<file path="config.mk">
export PLATFORM = ihp-sg13g2
export DESIGN_NAME = sd_rd_arbiter
export DESIGN_NICKNAME = d
export VERILOG_FILES = /design/src/rtl/sd_arb_pkg.sv /design/src/rtl/sd_arb_wdog.sv /design/src/rtl/sd_rd_arbiter.sv
export SDC_FILE = /design/constraint.sdc
export NUM_CORES = 1
export LEC_CHECK = 0
export ABC_CLOCK_PERIOD_IN_PS = 1450
export BUFFER_PORTS_ARGS = -buffer_cell sg13g2_buf_1
export CELL_PAD_IN_SITES_DETAIL_PLACEMENT = 1
export CELL_PAD_IN_SITES_GLOBAL_PLACEMENT = 2
export CORE_AREA = 22 22 142 175
export CTS_CLUSTER_SIZE = 7
export DETAILED_ROUTE_END_ITERATION = 10
export DIE_AREA = 0 0 164 197
export PLACE_DENSITY_LB_ADDON = 0.08
export SETUP_SLACK_MARGIN = 0.5
export SLEW_MARGIN = 20
export SYNTH_ARGS = -nofsm -noshare
export SYNTH_HDL_FRONTEND = slang
export SYNTH_HIERARCHICAL = 1
export SYNTH_SLANG_ARGS = --single-unit
export TNS_END_PERCENT = 50
</file>
<file path="constraint.sdc">
create_clock -name sys_clk -period 1.45 [get_ports sys_clk]
set_input_delay 0.29 -clock sys_clk [delete_from_list [all_inputs] [get_ports sys_clk]]
set_output_delay 0.29 -clock sys_clk [all_outputs]
set_load 0.02 [all_outputs]
</file>
<file path="src/rtl/sd_arb_pkg.sv">
// Shared types for the SD sector-read arbiter: one-hot FSM states, owner codes,
// watchdog counter width and the tie-break helper.
package sd_arb_pkg;

  typedef enum logic [4:0] {
    IDLE      = 5'b00001,
    ISSUE     = 5'b00010,
    WAIT_BUSY = 5'b00100,
    BUSY      = 5'b01000,
    DONE      = 5'b10000
  } arb_state_e;

  typedef enum logic {
    OWN_REQ0 = 1'b0,
    OWN_REQ1 = 1'b1
  } owner_e;

  // Wide enough for the default 2,000,000-cycle busy budget with margin.
  localparam int TMO_CNT_W = 32;

  function automatic owner_e pick_owner(input logic   r0,
                                        input logic   r1,
                                        input owner_e last,
                                        input logic   fix_prio);
    if (r0 && r1) begin
      if (fix_prio) return OWN_REQ0;
      return (last == OWN_REQ0) ? OWN_REQ1 : OWN_REQ0;
    end
    return r1 ? OWN_REQ1 : OWN_REQ0;
  endfunction

endpackage

</file>
<file path="src/rtl/sd_arb_wdog.sv">
// Watchdog counter for the SD read arbiter: counts while run_i, clears on clr_i,
// and flags expire_o once the count reaches limit_i. Used only with SD_RD_TIMEOUT_EN.
module sd_arb_wdog
  import sd_arb_pkg::*;
(
  input  logic                 clk_i,
  input  logic                 rst_n_i,
  input  logic                 clr_i,
  input  logic                 run_i,
  input  logic [TMO_CNT_W-1:0] limit_i,
  output logic                 expire_o
);

  logic [TMO_CNT_W-1:0] cnt_q, cnt_d;

  assign expire_o = run_i && (cnt_q >= limit_i);

  // Counter freezes once expired so it can never wrap back below the limit.
  always_comb begin
    cnt_d = cnt_q;
    if (clr_i) begin
      cnt_d = '0;
    end else if (run_i && !expire_o) begin
      cnt_d = cnt_q + 1'b1;
    end
  end

  always_ff @(posedge clk_i) begin
    if (!rst_n_i) begin
      cnt_q <= '0;
    end else begin
      cnt_q <= cnt_d;
    end
  end

endmodule

</file>
<file path="src/rtl/sd_rd_arbiter.sv">
// Shares one SD sector-read port between the image reader (req0) and the ISP LUT loader (req1).
// Optional macro SD_RD_TIMEOUT_EN adds start/busy watchdogs that abort a stuck sector via reqN_err.
module sd_rd_arbiter
  import sd_arb_pkg::*;
#(
  parameter int FIX_PRIO = 0,
  parameter int ADDR_W   = 32,
  parameter int DATA_W   = 16
`ifdef SD_RD_TIMEOUT_EN
  ,
  parameter int START_TMO = 4096,
  parameter int BUSY_TMO  = 2000000
`endif
) (
  input  logic              sys_clk,
  input  logic              sys_rst_n,
  input  logic              req0_en,
  input  logic [ADDR_W-1:0] req0_addr,
  output logic              req0_ack,
  output logic              req0_done,
  output logic              req0_err,
  output logic              req0_dvld,
  input  logic              req1_en,
  input  logic [ADDR_W-1:0] req1_addr,
  output logic              req1_ack,
  output logic              req1_done,
  output logic              req1_err,
  output logic              req1_dvld,
  output logic [DATA_W-1:0] rd_data_o,
  output logic              sd_rd_en,
  output logic [ADDR_W-1:0] sd_rd_addr,
  input  logic              sd_rd_busy,
  input  logic              sd_rd_data_en,
  input  logic [DATA_W-1:0] sd_rd_data
);

  arb_state_e        state_q, state_d;
  owner_e            owner_q, owner_d;
  owner_e            last_q, last_d;
  logic [ADDR_W-1:0] addr_q, addr_d;
  logic              busy_dly_q;
  logic              dvld0_q, dvld1_q;
  logic [DATA_W-1:0] rd_data_q;
  logic              in_xfer;
  logic              abort;

  assign in_xfer = (state_q == WAIT_BUSY) || (state_q == BUSY);

`ifdef SD_RD_TIMEOUT_EN
  logic                 wd_clr;
  logic                 wd_expire;
  logic [TMO_CNT_W-1:0] wd_limit;
  logic                 err0_q, err1_q;

  // Restart at issue and again when busy rises, so each phase gets its own budget.
  assign wd_clr   = (state_q == ISSUE) || ((state_q == WAIT_BUSY) && sd_rd_busy);
  assign wd_limit = (state_q == WAIT_BUSY) ? TMO_CNT_W'(START_TMO) : TMO_CNT_W'(BUSY_TMO);

  sd_arb_wdog u_wdog (
    .clk_i    (sys_clk),
    .rst_n_i  (sys_rst_n),
    .clr_i    (wd_clr),
    .run_i    (in_xfer),
    .limit_i  (wd_limit),
    .expire_o (wd_expire)
  );

  assign abort = wd_expire;

  always_ff @(posedge sys_clk) begin
    if (!sys_rst_n) begin
      err0_q <= 1'b0;
      err1_q <= 1'b0;
    end else begin
      err0_q <= abort && (owner_q == OWN_REQ0);
      err1_q <= abort && (owner_q == OWN_REQ1);
    end
  end

  assign req0_err = err0_q;
  assign req1_err = err1_q;
`else
  assign abort    = 1'b0;
  assign req0_err = 1'b0;
  assign req1_err = 1'b0;
`endif

  always_comb begin
    state_d = state_q;
    owner_d = owner_q;
    last_d  = last_q;
    addr_d  = addr_q;
    unique case (state_q)
      IDLE: begin
        if (!sd_rd_busy && (req0_en || req1_en)) begin
          owner_d = pick_owner(req0_en, req1_en, last_q, FIX_PRIO != 0);
          addr_d  = (owner_d == OWN_REQ1) ? req1_addr : req0_addr;
          state_d = ISSUE;
        end
      end
      ISSUE: state_d = WAIT_BUSY;
      WAIT_BUSY: begin
        if (abort) begin
          last_d  = owner_q;
          state_d = IDLE;
        end else if (sd_rd_busy) begin
          state_d = BUSY;
        end
      end
      BUSY: begin
        if (abort) begin
          last_d  = owner_q;
          state_d = IDLE;
        end else if (busy_dly_q && !sd_rd_busy) begin
          state_d = DONE;
        end
      end
      DONE: begin
        last_d  = owner_q;
        state_d = IDLE;
      end
      default: state_d = IDLE;
    endcase
  end

  // Reset clears everything visible on the ports; a sector in flight is simply dropped.
  always_ff @(posedge sys_clk) begin
    if (!sys_rst_n) begin
      state_q    <= IDLE;
      owner_q    <= OWN_REQ0;
      last_q     <= OWN_REQ1;
      addr_q     <= '0;
      busy_dly_q <= 1'b0;
      dvld0_q    <= 1'b0;
      dvld1_q    <= 1'b0;
      rd_data_q  <= '0;
    end else begin
      state_q    <= state_d;
      owner_q    <= owner_d;
      last_q     <= last_d;
      addr_q     <= addr_d;
      busy_dly_q <= sd_rd_busy;
      dvld0_q    <= sd_rd_data_en && in_xfer && (owner_q == OWN_REQ0);
      dvld1_q    <= sd_rd_data_en && in_xfer && (owner_q == OWN_REQ1);
      if (sd_rd_data_en) begin
        rd_data_q <= sd_rd_data;
      end
    end
  end

  assign sd_rd_en   = (state_q == ISSUE);
  assign sd_rd_addr = addr_q;
  assign req0_ack   = (state_q == ISSUE) && (owner_q == OWN_REQ0);
  assign req1_ack   = (state_q == ISSUE) && (owner_q == OWN_REQ1);
  assign req0_done  = (state_q == DONE) && (owner_q == OWN_REQ0);
  assign req1_done  = (state_q == DONE) && (owner_q == OWN_REQ1);
  assign req0_dvld  = dvld0_q;
  assign req1_dvld  = dvld1_q;
  assign rd_data_o  = rd_data_q;

endmodule

</file>
==> results of run 1 <==
-- routing by layer --
| layer | share of wire | track usage |
|---|---|---|
| Metal2 | 0.57 | 0.1618 |
| Metal3 | 0.43 | 0.09800 |
| Metal4 | 0.0050 | 0 |
| Metal5 | 0 | 0 |
-- per-stage QoR --
stage               hold WS, ns  cells  cell area, um^2  power (mW)  utilization
finish                   0.1631    547             8174       5.158       0.4523
global route             0.1519    547             8174       5.330       0.4523
CTS                      0.1448    532             7820       5.167       0.4327
detailed placement       0.2766    498             6800       2.827       0.3763
global placement         0.2729    498             6800       2.823       0.3763
floorplan                0.2670    347             5701       2.633            -
-- cell usage after synthesis (2+ instances only) --
library cell	n	area (um^2)
and2_1	22	199.6
nor2_1	6	43.55
buf_1	14	101.6
dfrbpq_1	58	2841
o21ai_1	35	317.5
nor3_1	2	18.14
nor2b_1	3	27.22
nor4_1	4	43.55
inv_1	2	10.89
nand2_1	36	261.3
nand3b_1	3	38.10
buf_2	3	27.22
mux2_1	17	308.4
nand2b_1	3	27.22
buf_4	4	58.06
a21oi_2	29	420.9
a21oi_1	34	308.4
buf_8	4	94.35
-- worst max-delay path by stage --
stage	cells past startpoint	from	slack [ns]	to
finish	4	state_q[2]$_SDFFE_PN0P_	0.20	req1_ack
global route	4	state_q[2]$_SDFFE_PN0P_	0.13	req1_ack
CTS	4	state_q[2]$_SDFFE_PN0P_	0.13	req1_ack
detailed placement	7	sd_rd_busy	0.15	sd_rd_addr[3]$_SDFFE_PN0P_
global placement	7	sd_rd_busy	0.18	sd_rd_addr[29]$_SDFFE_PN0P_
floorplan	4	sd_rd_busy	0.35	owner_q$_SDFFE_PN0P_
-- sequential cells by signal, summed over array words and instances (netlist names) --
register / count
sd_rd_addr: 32
rd_data_o: 16
state_q: 5
busy_dly_q: 1
last_q: 1
owner_q: 1
req0_dvld: 1
req1_dvld: 1
-- cell families (layout without fill, tap and decap cells) --
family,count (synthesis),after routing,synth area share
AO/OA/AOI/OAI,99,99,0.2008
AND/OR/NAND/NOR,85,85,0.1405
flip-flops,58,58,0.5393
buffers and inverters,27,227,0.05544
multiplexers,17,17,0.05854
other,2,60,0.002755
XOR/XNOR,1,1,0.002755
-- timing repair --
| action | 4_1_cts | 5_1_grt |
|---|---|---|
| resized for setup | 29 | 25 |
| setup buffers | 11 | 15 |
| pin swaps | 6 | 9 |
| endpoints found under the setup margin | 38 | 49 |
-- worst min-delay path, cell delays in order --
cell     delay, ns
buf_1         0.05
nand2_1       0.04
a21oi_2       0.04
-- power by group --
| group | switching, mW | internal (mW) |
|---|---|---|
| clock | 0.612 | 1.66 |
| sequential | 0.0370 | 2.30 |
| combinational | 0.303 | 0.247 |
| total | 0.952 | 4.21 |
-- cell type report --
| type | instances | area (um^2) |
|---|---|---|
| clock buffers | 17 | 749.3 |
| clock inverters | 6 | 32.66 |
| fillers | 1273 | 9898 |
| inverters | 2 | 10.89 |
| multi-input cells | 202 | 2250 |
| flip-flops and latches | 58 | 2847 |
| tie cells | 60 | 435.5 |
| repair buffers | 202 | 1849 |
==> metrics, run 1 <==
Seq/Total Area, Yosys=0.5393; clk slew on worst S/H paths=0.03 ns; share of cells above drive strength 1=0.1974; Post-Synthesis Cells=289; Hold Path Depth=3; core area=18070 um^2; cell count of the worst reg-to-reg path=8; tap cell count=0; commonest non-fill, non-tap cells in the layout=buf_1, tiehi, dfrbpq_1; WL Metal3=around 6300 um; Initial Util=0.2916; Die Area=32310 um^2; CP delay by family, top=simple AND/OR/NAND/NOR gates; Metal2 WL=8370 um; initial antenna violation count=0; Synth cell types=28; Slew HR=0.9076; CTS Buffer Depth=2; Yosys reg bits=58; drt pass-1 iters=4; failing checks=fanout limit; RSZ-0062 raised after global routing=yes; final clock skew=between 0.003 and 0.004 ns; largest net degree at the start of global routing=17; syn avg cell area=around 18 um^2; Mapped Area=between 5000 and 6000 um^2; Clock Tree Root=buf_8; port bufs=140; FP Rows=40; CP Launch Type=register; Worst-Margin Slew=around 0.23 ns; dpl hpwl=11870 um; max incr delay on CP=between 0.15 and 0.2 ns; final slew viol count=0; setup slack, reg-to-reg=approximately 0.22 ns; warnings from Yosys=3; CTS sink count=58; TritonCTS clock tree=done; WL Metal4=74 um; RR Endpoint=sd_rd_addr[21]$_SDFFE_PN0P_; Worst Hold Path EP=sd_rd_addr[19]$_SDFFE_PN0P_; Synth Flop Type=dfrbpq_1; Vias/cell=4.857; outcome=finished with violations; Max H-tree Level=4; min-delay worst type=in -> reg; global-route wire length before repair=roughly 22000 um; gr usage total=0.06327; vias in the first global route=3070; fmax=0.8001 GHz; Syn-to-layout area delta=55.13%; HP Start=req1_addr[19]; CTS Buf Count=17; io pins=about 140; Post-Place Setup Slack=0.1485 ns; pins over their fanout limit=1; Worst EP arrival=approximately 0.96 ns; slowest cell on the critical path=dfrbpq_2; Vias=2657; DRC=0; die height=197 um; Final Wtd Congestion=0.5673; Buf/Inv on CP=1; Crit. End Element=output pin; nets@finish=629; Avg WL per Cell=26.87 um; most common cell after layout, fill and taps aside=buf_1; GR Overflow Total=0; Critical Path RT=between 1 and 1.5 ns; critical-path maximum fanout=4; minimum clock period=1.250 ns; clock latency on the worst-skew pair=between 0.2 and 0.3 ns; Power Density=about 630 nW/um^2; Leakage=627.6 nW; kind of critical path=reg -> out; period utilisation layout=0.8620; Final WS setup=0.2001 ns; Setup TNS Final=0 ns; reg2reg start=state_q[2]$_SDFFE_PN0P_; final hold violations=0; hold_buf cts=0; final WL=14700 um; Die W=164 um; MaxCap Viol Count=0; initial DRC count=80; CP Cell Sequence=nand2b_1 > nor4_2 > and2_1 > buf_8; post-route ant nets=0; setup violators final=0; Max IR drop VDD=6.276 mV; Antenna Diode Count=0
No activity file was read; power rests on OpenSTA's default activity.
==> run 2: changes to the inputs <==
CORE_AREA = 22 22 211 120   (was 22 22 142 175)
DIE_AREA = 0 0 233 142   (was 0 0 164 197)
==> run 2 against run 1 <==
Compared with the run above: non-clock buffer count up 31; sequential share of layout area down 2.1 points; clock skew up 0.020 ns; critical path type is now reg -> reg; the run still ends with fanout limit unresolved; power up 2.4%; clock-buffer cell count unchanged; via count up 7.6%; highest routed layer unchanged; wire length up 14%; maximum frequency down 13%; global-route usage up 0.31 points; combinational power up 15%.
==> metrics, run 2 (synthesis gave the netlist of run 1 again) <==
most common cell after layout, fill and taps aside=buf_1; setup slack, reg-to-reg=0.01 ns; final slew viol count=0; failing checks=fanout limit; FP Rows=25; clock latency on the worst-skew pair=0.30 ns; Avg WL per Cell=approximately 29 um; WL Metal3=7494 um; Area after DPL=6711 um^2; CP Launch Type=register; vias in the first global route=between 3000 and 4000; dpl hpwl=between 10000 and 15000 um; Power Density=around 600 nW/um^2; GR Overflow Total=0; min-delay worst type=in -> reg; final instance area=8785 um^2; initial antenna violation count=0; initial DRC count=between 70 and 80; gr usage total=0.06641; cell count of the worst reg-to-reg path=14; Metal2 WL=9148 um; final clock skew=0.02331 ns; Max IR drop VDD=10.67 mV; drt pass-1 iters=4; global-route wire length before repair=23850 um; pins over their fanout limit=1; Die W=~230 um; max incr delay on CP=0.19 ns; slowest cell on the critical path=dfrbpq_2; post-route ant nets=0; Highest Signal Layer=Metal4; commonest non-fill, non-tap cells in the layout=buf_1, a21oi_2, tiehi; CP Depth=14; Die Area=33090 um^2; Worst EP arrival=1.61 ns; final WL=16730 um; RSZ-0062 raised after global routing=yes; final hold violations=0; RR Endpoint=last_q$_SDFFE_PN1P_; period utilisation layout=0.9914; Final Wtd Congestion=roughly 0.56; nets@finish=660; max reg flops=32; CTS Buffer Depth=2; outcome=finished with violations; Vias/cell=just under 5; Leakage=584.6 nW; core area=17830 um^2; crit path capture=last_q$_SDFFE_PN1P_; DRC=0; Worst Setup SP=state_q[2]$_SDFFE_PN0P_; Slew HR=0.8745; fmax=0.6957 GHz; Final Core Density=0.4928; WL Metal4=86 um; port bufs=140; Initial Util=0.2956; Clock Tree Root=buf_8; TritonCTS clock tree=done; Antenna Diode Count=0; Max H-tree Level=4; reg2reg start=state_q[2]$_SDFFE_PN0P_; Vias=2860; largest net degree at the start of global routing=17; CP delay by family, top=buffers and inverters; minimum clock period=about 1.4 ns; hold_buf cts=0; Critical Path RT=1.62 ns; Syn-to-layout area delta=66.74%; kind of critical path=reg -> reg; Most Frequent Cell on Critical Path=buf_1; CP Cell Sequence=buf_8 > buf_8 > nor4_2 > nand2_2 > nor2_2 > buf_1 > buf_1 > buf_1 > buf_1 > buf_1 > buf_1 > buf_1 > buf_1 > nand3b_1; clk slew on worst S/H paths=0.03 ns; Crit. End Element=register; die height=142 um; share of cells above drive strength 1=0.2976; Buf/Inv on CP=10; Worst-Margin Slew=0.3147 ns; MaxCap Viol Count=0; critical-path maximum fanout=3; tap cell count=0; CTS sink count=58; setup violators final=0; CTS Buf Count=17; io pins=143
## run 2: changes by cell type in the layout (fill, tap and decap cells not counted), moves of 15 or more
cell | before | now
buf_8 | 17 | 34
buf_2 | 13 | 28
a21oi_2 | 47 | 62
dfrbpq_2 | 3 | 20
a21oi_1 | 16 | 1
dfrbpq_1 | 55 | 38
## run 2: power breakdown
group / switching (mW) / internal, mW
registers: 0.0479 / 2.31
clock network: 0.630 / 1.66
logic: 0.324 / 0.307
## run 2: worst min-delay path, stage by stage
cell and delay [ns]:
buf_1 0.05, nand2_1 0.04, a21oi_2 0.04
## run 2: how the worst min path moves through the flow
stage | from | endpoint | slack [ns] | depth (start not counted)
global placement | busy_dly_q$_SDFF_PN0_ | state_q[4]$_SDFFE_PN0P_ | 0.28 | 1
detailed placement | busy_dly_q$_SDFF_PN0_ | state_q[4]$_SDFFE_PN0P_ | 0.28 | 1
global route | req1_addr[21] | sd_rd_addr[21]$_SDFFE_PN0P_ | 0.1 | 3
floorplan | owner_q$_SDFFE_PN0P_ | req0_dvld$_SDFF_PN0_ | 0.27 | 1
finish | req1_addr[21] | sd_rd_addr[21]$_SDFFE_PN0P_ | 0.15 | 3
CTS | req1_addr[21] | sd_rd_addr[21]$_SDFFE_PN0P_ | 0.15 | 3
## run 2: area by class of cell
class | count | area [um^2]
clock inverters | 6 | 32.66
tie cells | 60 | 435.5
multi-input cells | 202 | 2346
repair buffers | 233 | 2333
flip-flops and latches | 58 | 2878
clock buffers | 17 | 749.3
fillers | 1228 | 9041
inverters | 2 | 10.89
## run 2: per-stage QoR
| step | instances | power [mW] | TNS, ns | worst slack (ns) | hold WS, ns |
|---|---|---|---|---|---|
| floorplan | 347 | 2.633 | 0 | 0.3470 | 0.2670 |
| global placement | 498 | 2.811 | 0 | 0.1556 | 0.2789 |
| detailed placement | 498 | 2.813 | 0 | 0.1397 | 0.2751 |
| CTS | 567 | 5.190 | 0 | 0.06058 | 0.1461 |
| global route | 578 | 5.476 | -0.1906 | -0.07114 | 0.09975 |
| finish | 578 | 5.280 | 0 | 0.01253 | 0.1535 |
## run 2: repair_timing
action,4_1_cts,5_1_grt
pin swaps,22,11
cloned,0,0
setup endpoints to repair,38,73
gates resized for setup,48,108
setup buffers,46,11
## run 2: metal layers
metal,up-vias,GRT usage
Metal5,-,0
Metal4,0,0
Metal3,18,0.1112
Metal2,1285,0.1605
Metal1,1557,-
==> run 3: changes to the inputs <==
BUFFER_PORTS_ARGS = not set   (was -buffer_cell sg13g2_buf_1)
CORE_AREA = 22 22 188 109   (was 22 22 211 120)
DIE_AREA = 0 0 210 131   (was 0 0 233 142)
DONT_BUFFER_PORTS = 1   (was not set)
==> run 3 against run 2 <==
Compared with the run above: the flow still finishes with violations (fanout limit); sequential cell count did not move; wire length is 17% lower; largest cell class unchanged; sequential power increased by 3%; cell count is 33% lower; clock skew down 0.018 ns; register-to-register slack improved by 0.15 ns.
==> metrics, run 3 (synthesis gave the netlist of run 1 again) <==
commonest non-fill, non-tap cells in the layout=tiehi, dfrbpq_1, a21oi_2; post-route non-filler standard cell count=386; minimum hold slack=0.08799 ns; Metal2 WL=7228 um; final WL=~14000 um; Syn-to-layout area delta=29.79%; max incr delay on CP=0.25 ns; die height=~130 um; initial DRC count=82; Antenna Diode Count=0; hold_buf cts=0; core area=13770 um^2; nets@finish=468; Setup TNS Final=0 ns; CTS sink count=58; largest net degree at the start of global routing=53; slowest cell on the critical path=or3_2; FP Rows=22; TritonCTS clock tree=done; period utilisation layout=0.8877; WL Metal4=roughly 110 um; tap cell count=0; minimum clock period=1.287 ns; fmax=0.7769 GHz; failing checks=fanout limit; Final Core Density=0.4966; combinational share of power=0.063; Die W=210 um; Clock Tree Root=buf_8; Max H-tree Level=4; Int Power=between 4 and 5 mW; gr usage total=0.06826; share of cells above drive strength 1=0.2435; max reg flops=32; post-route ant nets=0; Worst EP arrival=1.46 ns; Cells after DPL=349; outcome=finished with violations; RSZ-0062 raised after global routing=yes; Avg WL per Cell=36.10 um; Fillers=893; min-delay worst type=in -> reg; clock latency on the worst-skew pair=0.29 ns; Power Density=731.5 nW/um^2; DRC=0; CP Launch Type=register; Critical Path RT=approximately 1.6 ns; CP Cell Sequence=buf_1 > buf_8 > or4_1 > or3_2 > buf_1 > buf_4 > a21oi_1 > a21oi_2; multi-input logic area=about 2300 um^2; Max IR drop VDD=4.695 mV; sw frac=0.1786; io pins=143; Vias=2210; WL Metal3=around 6600 um; drt pass-1 iters=4; port bufs=0; initial antenna violation count=0; kind of critical path=reg -> reg; CTS Buf Count=17; critical-path maximum fanout=6; GR Overflow Total=0; sequential share of power=0.484; MaxCap Viol Count=0; Leakage=roughly 450 nW; Vias/cell=5.725; Slew HR=0.9109; pins over their fanout limit=1; global-route wire length before repair=20150 um; NetSw=0.8936 mW; setup violators final=0; CTS Buffer Depth=2; CP delay by family, top=simple AND/OR/NAND/NOR gates; Initial Util=0.3826; clk slew on worst S/H paths=0.03 ns; most common cell after layout, fill and taps aside=tiehi; Final Wtd Congestion=0.5604; Worst-Margin Slew=0.2233 ns; Die Area=27510 um^2; dpl hpwl=~11000 um; vias in the first global route=2551; Buf/Inv on CP=4; final clock skew=0.005017 ns; Crit. End Element=register; final slew viol count=0; power share of the clock group=0.453; Most Frequent Cell on Critical Path=buf_1; final hold violations=0; FF/Latch Area=2849 um^2
run 3: through the flow:
| stage | power (mW) | instance area, um^2 | setup WS [ns] |
|---|---|---|---|
| after floorplan | 2.633 | 5701 | 0.3470 |
| after global placement | 2.679 | 5628 | 0.2262 |
| after detailed placement | 2.686 | 5628 | 0.2200 |
| after CTS | 5.012 | 6615 | 0.1340 |
| after global routing | 5.158 | 6838 | 0.08332 |
| final | 5.003 | 6838 | 0.1629 |
run 3: final cells by class:
cell class              count  area share
flip-flops and latches     58      0.4166
multi-input cells         202      0.3293
clock buffers              17      0.1096
repair buffers             41     0.07456
tie cells                  60     0.06368
clock inverters             6    0.004776
inverters                   2    0.001592
run 3: per-layer routing:
metal	vias up	GRT usage	part of all wire
Metal5	-	0	0
Metal4	0	0	0.0080
Metal2	1024	0.1586	0.52
Metal1	1172	-	-
Metal3	14	0.1188	0.47
run 3: worst paths after layout:
| kind | from | end | slack [ns] | cells past startpoint |
|---|---|---|---|---|
| worst max-delay path | state_q[2]$_SDFFE_PN0P_ | sd_rd_addr[17]$_SDFFE_PN0P_ | 0.16 | 8 |
| worst min-delay path | sd_rd_busy | busy_dly_q$_SDFF_PN0_ | 0.09 | 1 |
| worst max register to register | state_q[2]$_SDFFE_PN0P_ | sd_rd_addr[17]$_SDFFE_PN0P_ | 0.16 | 8 |
| worst min register to register | busy_dly_q$_SDFF_PN0_ | state_q[4]$_SDFFE_PN0P_ | 0.30 | 1 |
run 3: timing repair:
action,CTS,global route
gates resized for setup,27,29
setup buffers,10,4
pin swaps,7,4
setup endpoints to repair,39,44
run 3: power by group through the flow:
stage                     Clock [mW]  Combinational (mW)  Sequential, mW
final                           2.27               0.313            2.42
after global routing            2.38               0.346            2.43
after CTS                       2.31               0.271            2.43
after detailed placement           0               0.243            2.44
after global placement             0               0.237            2.44
after floorplan                    0               0.226            2.41
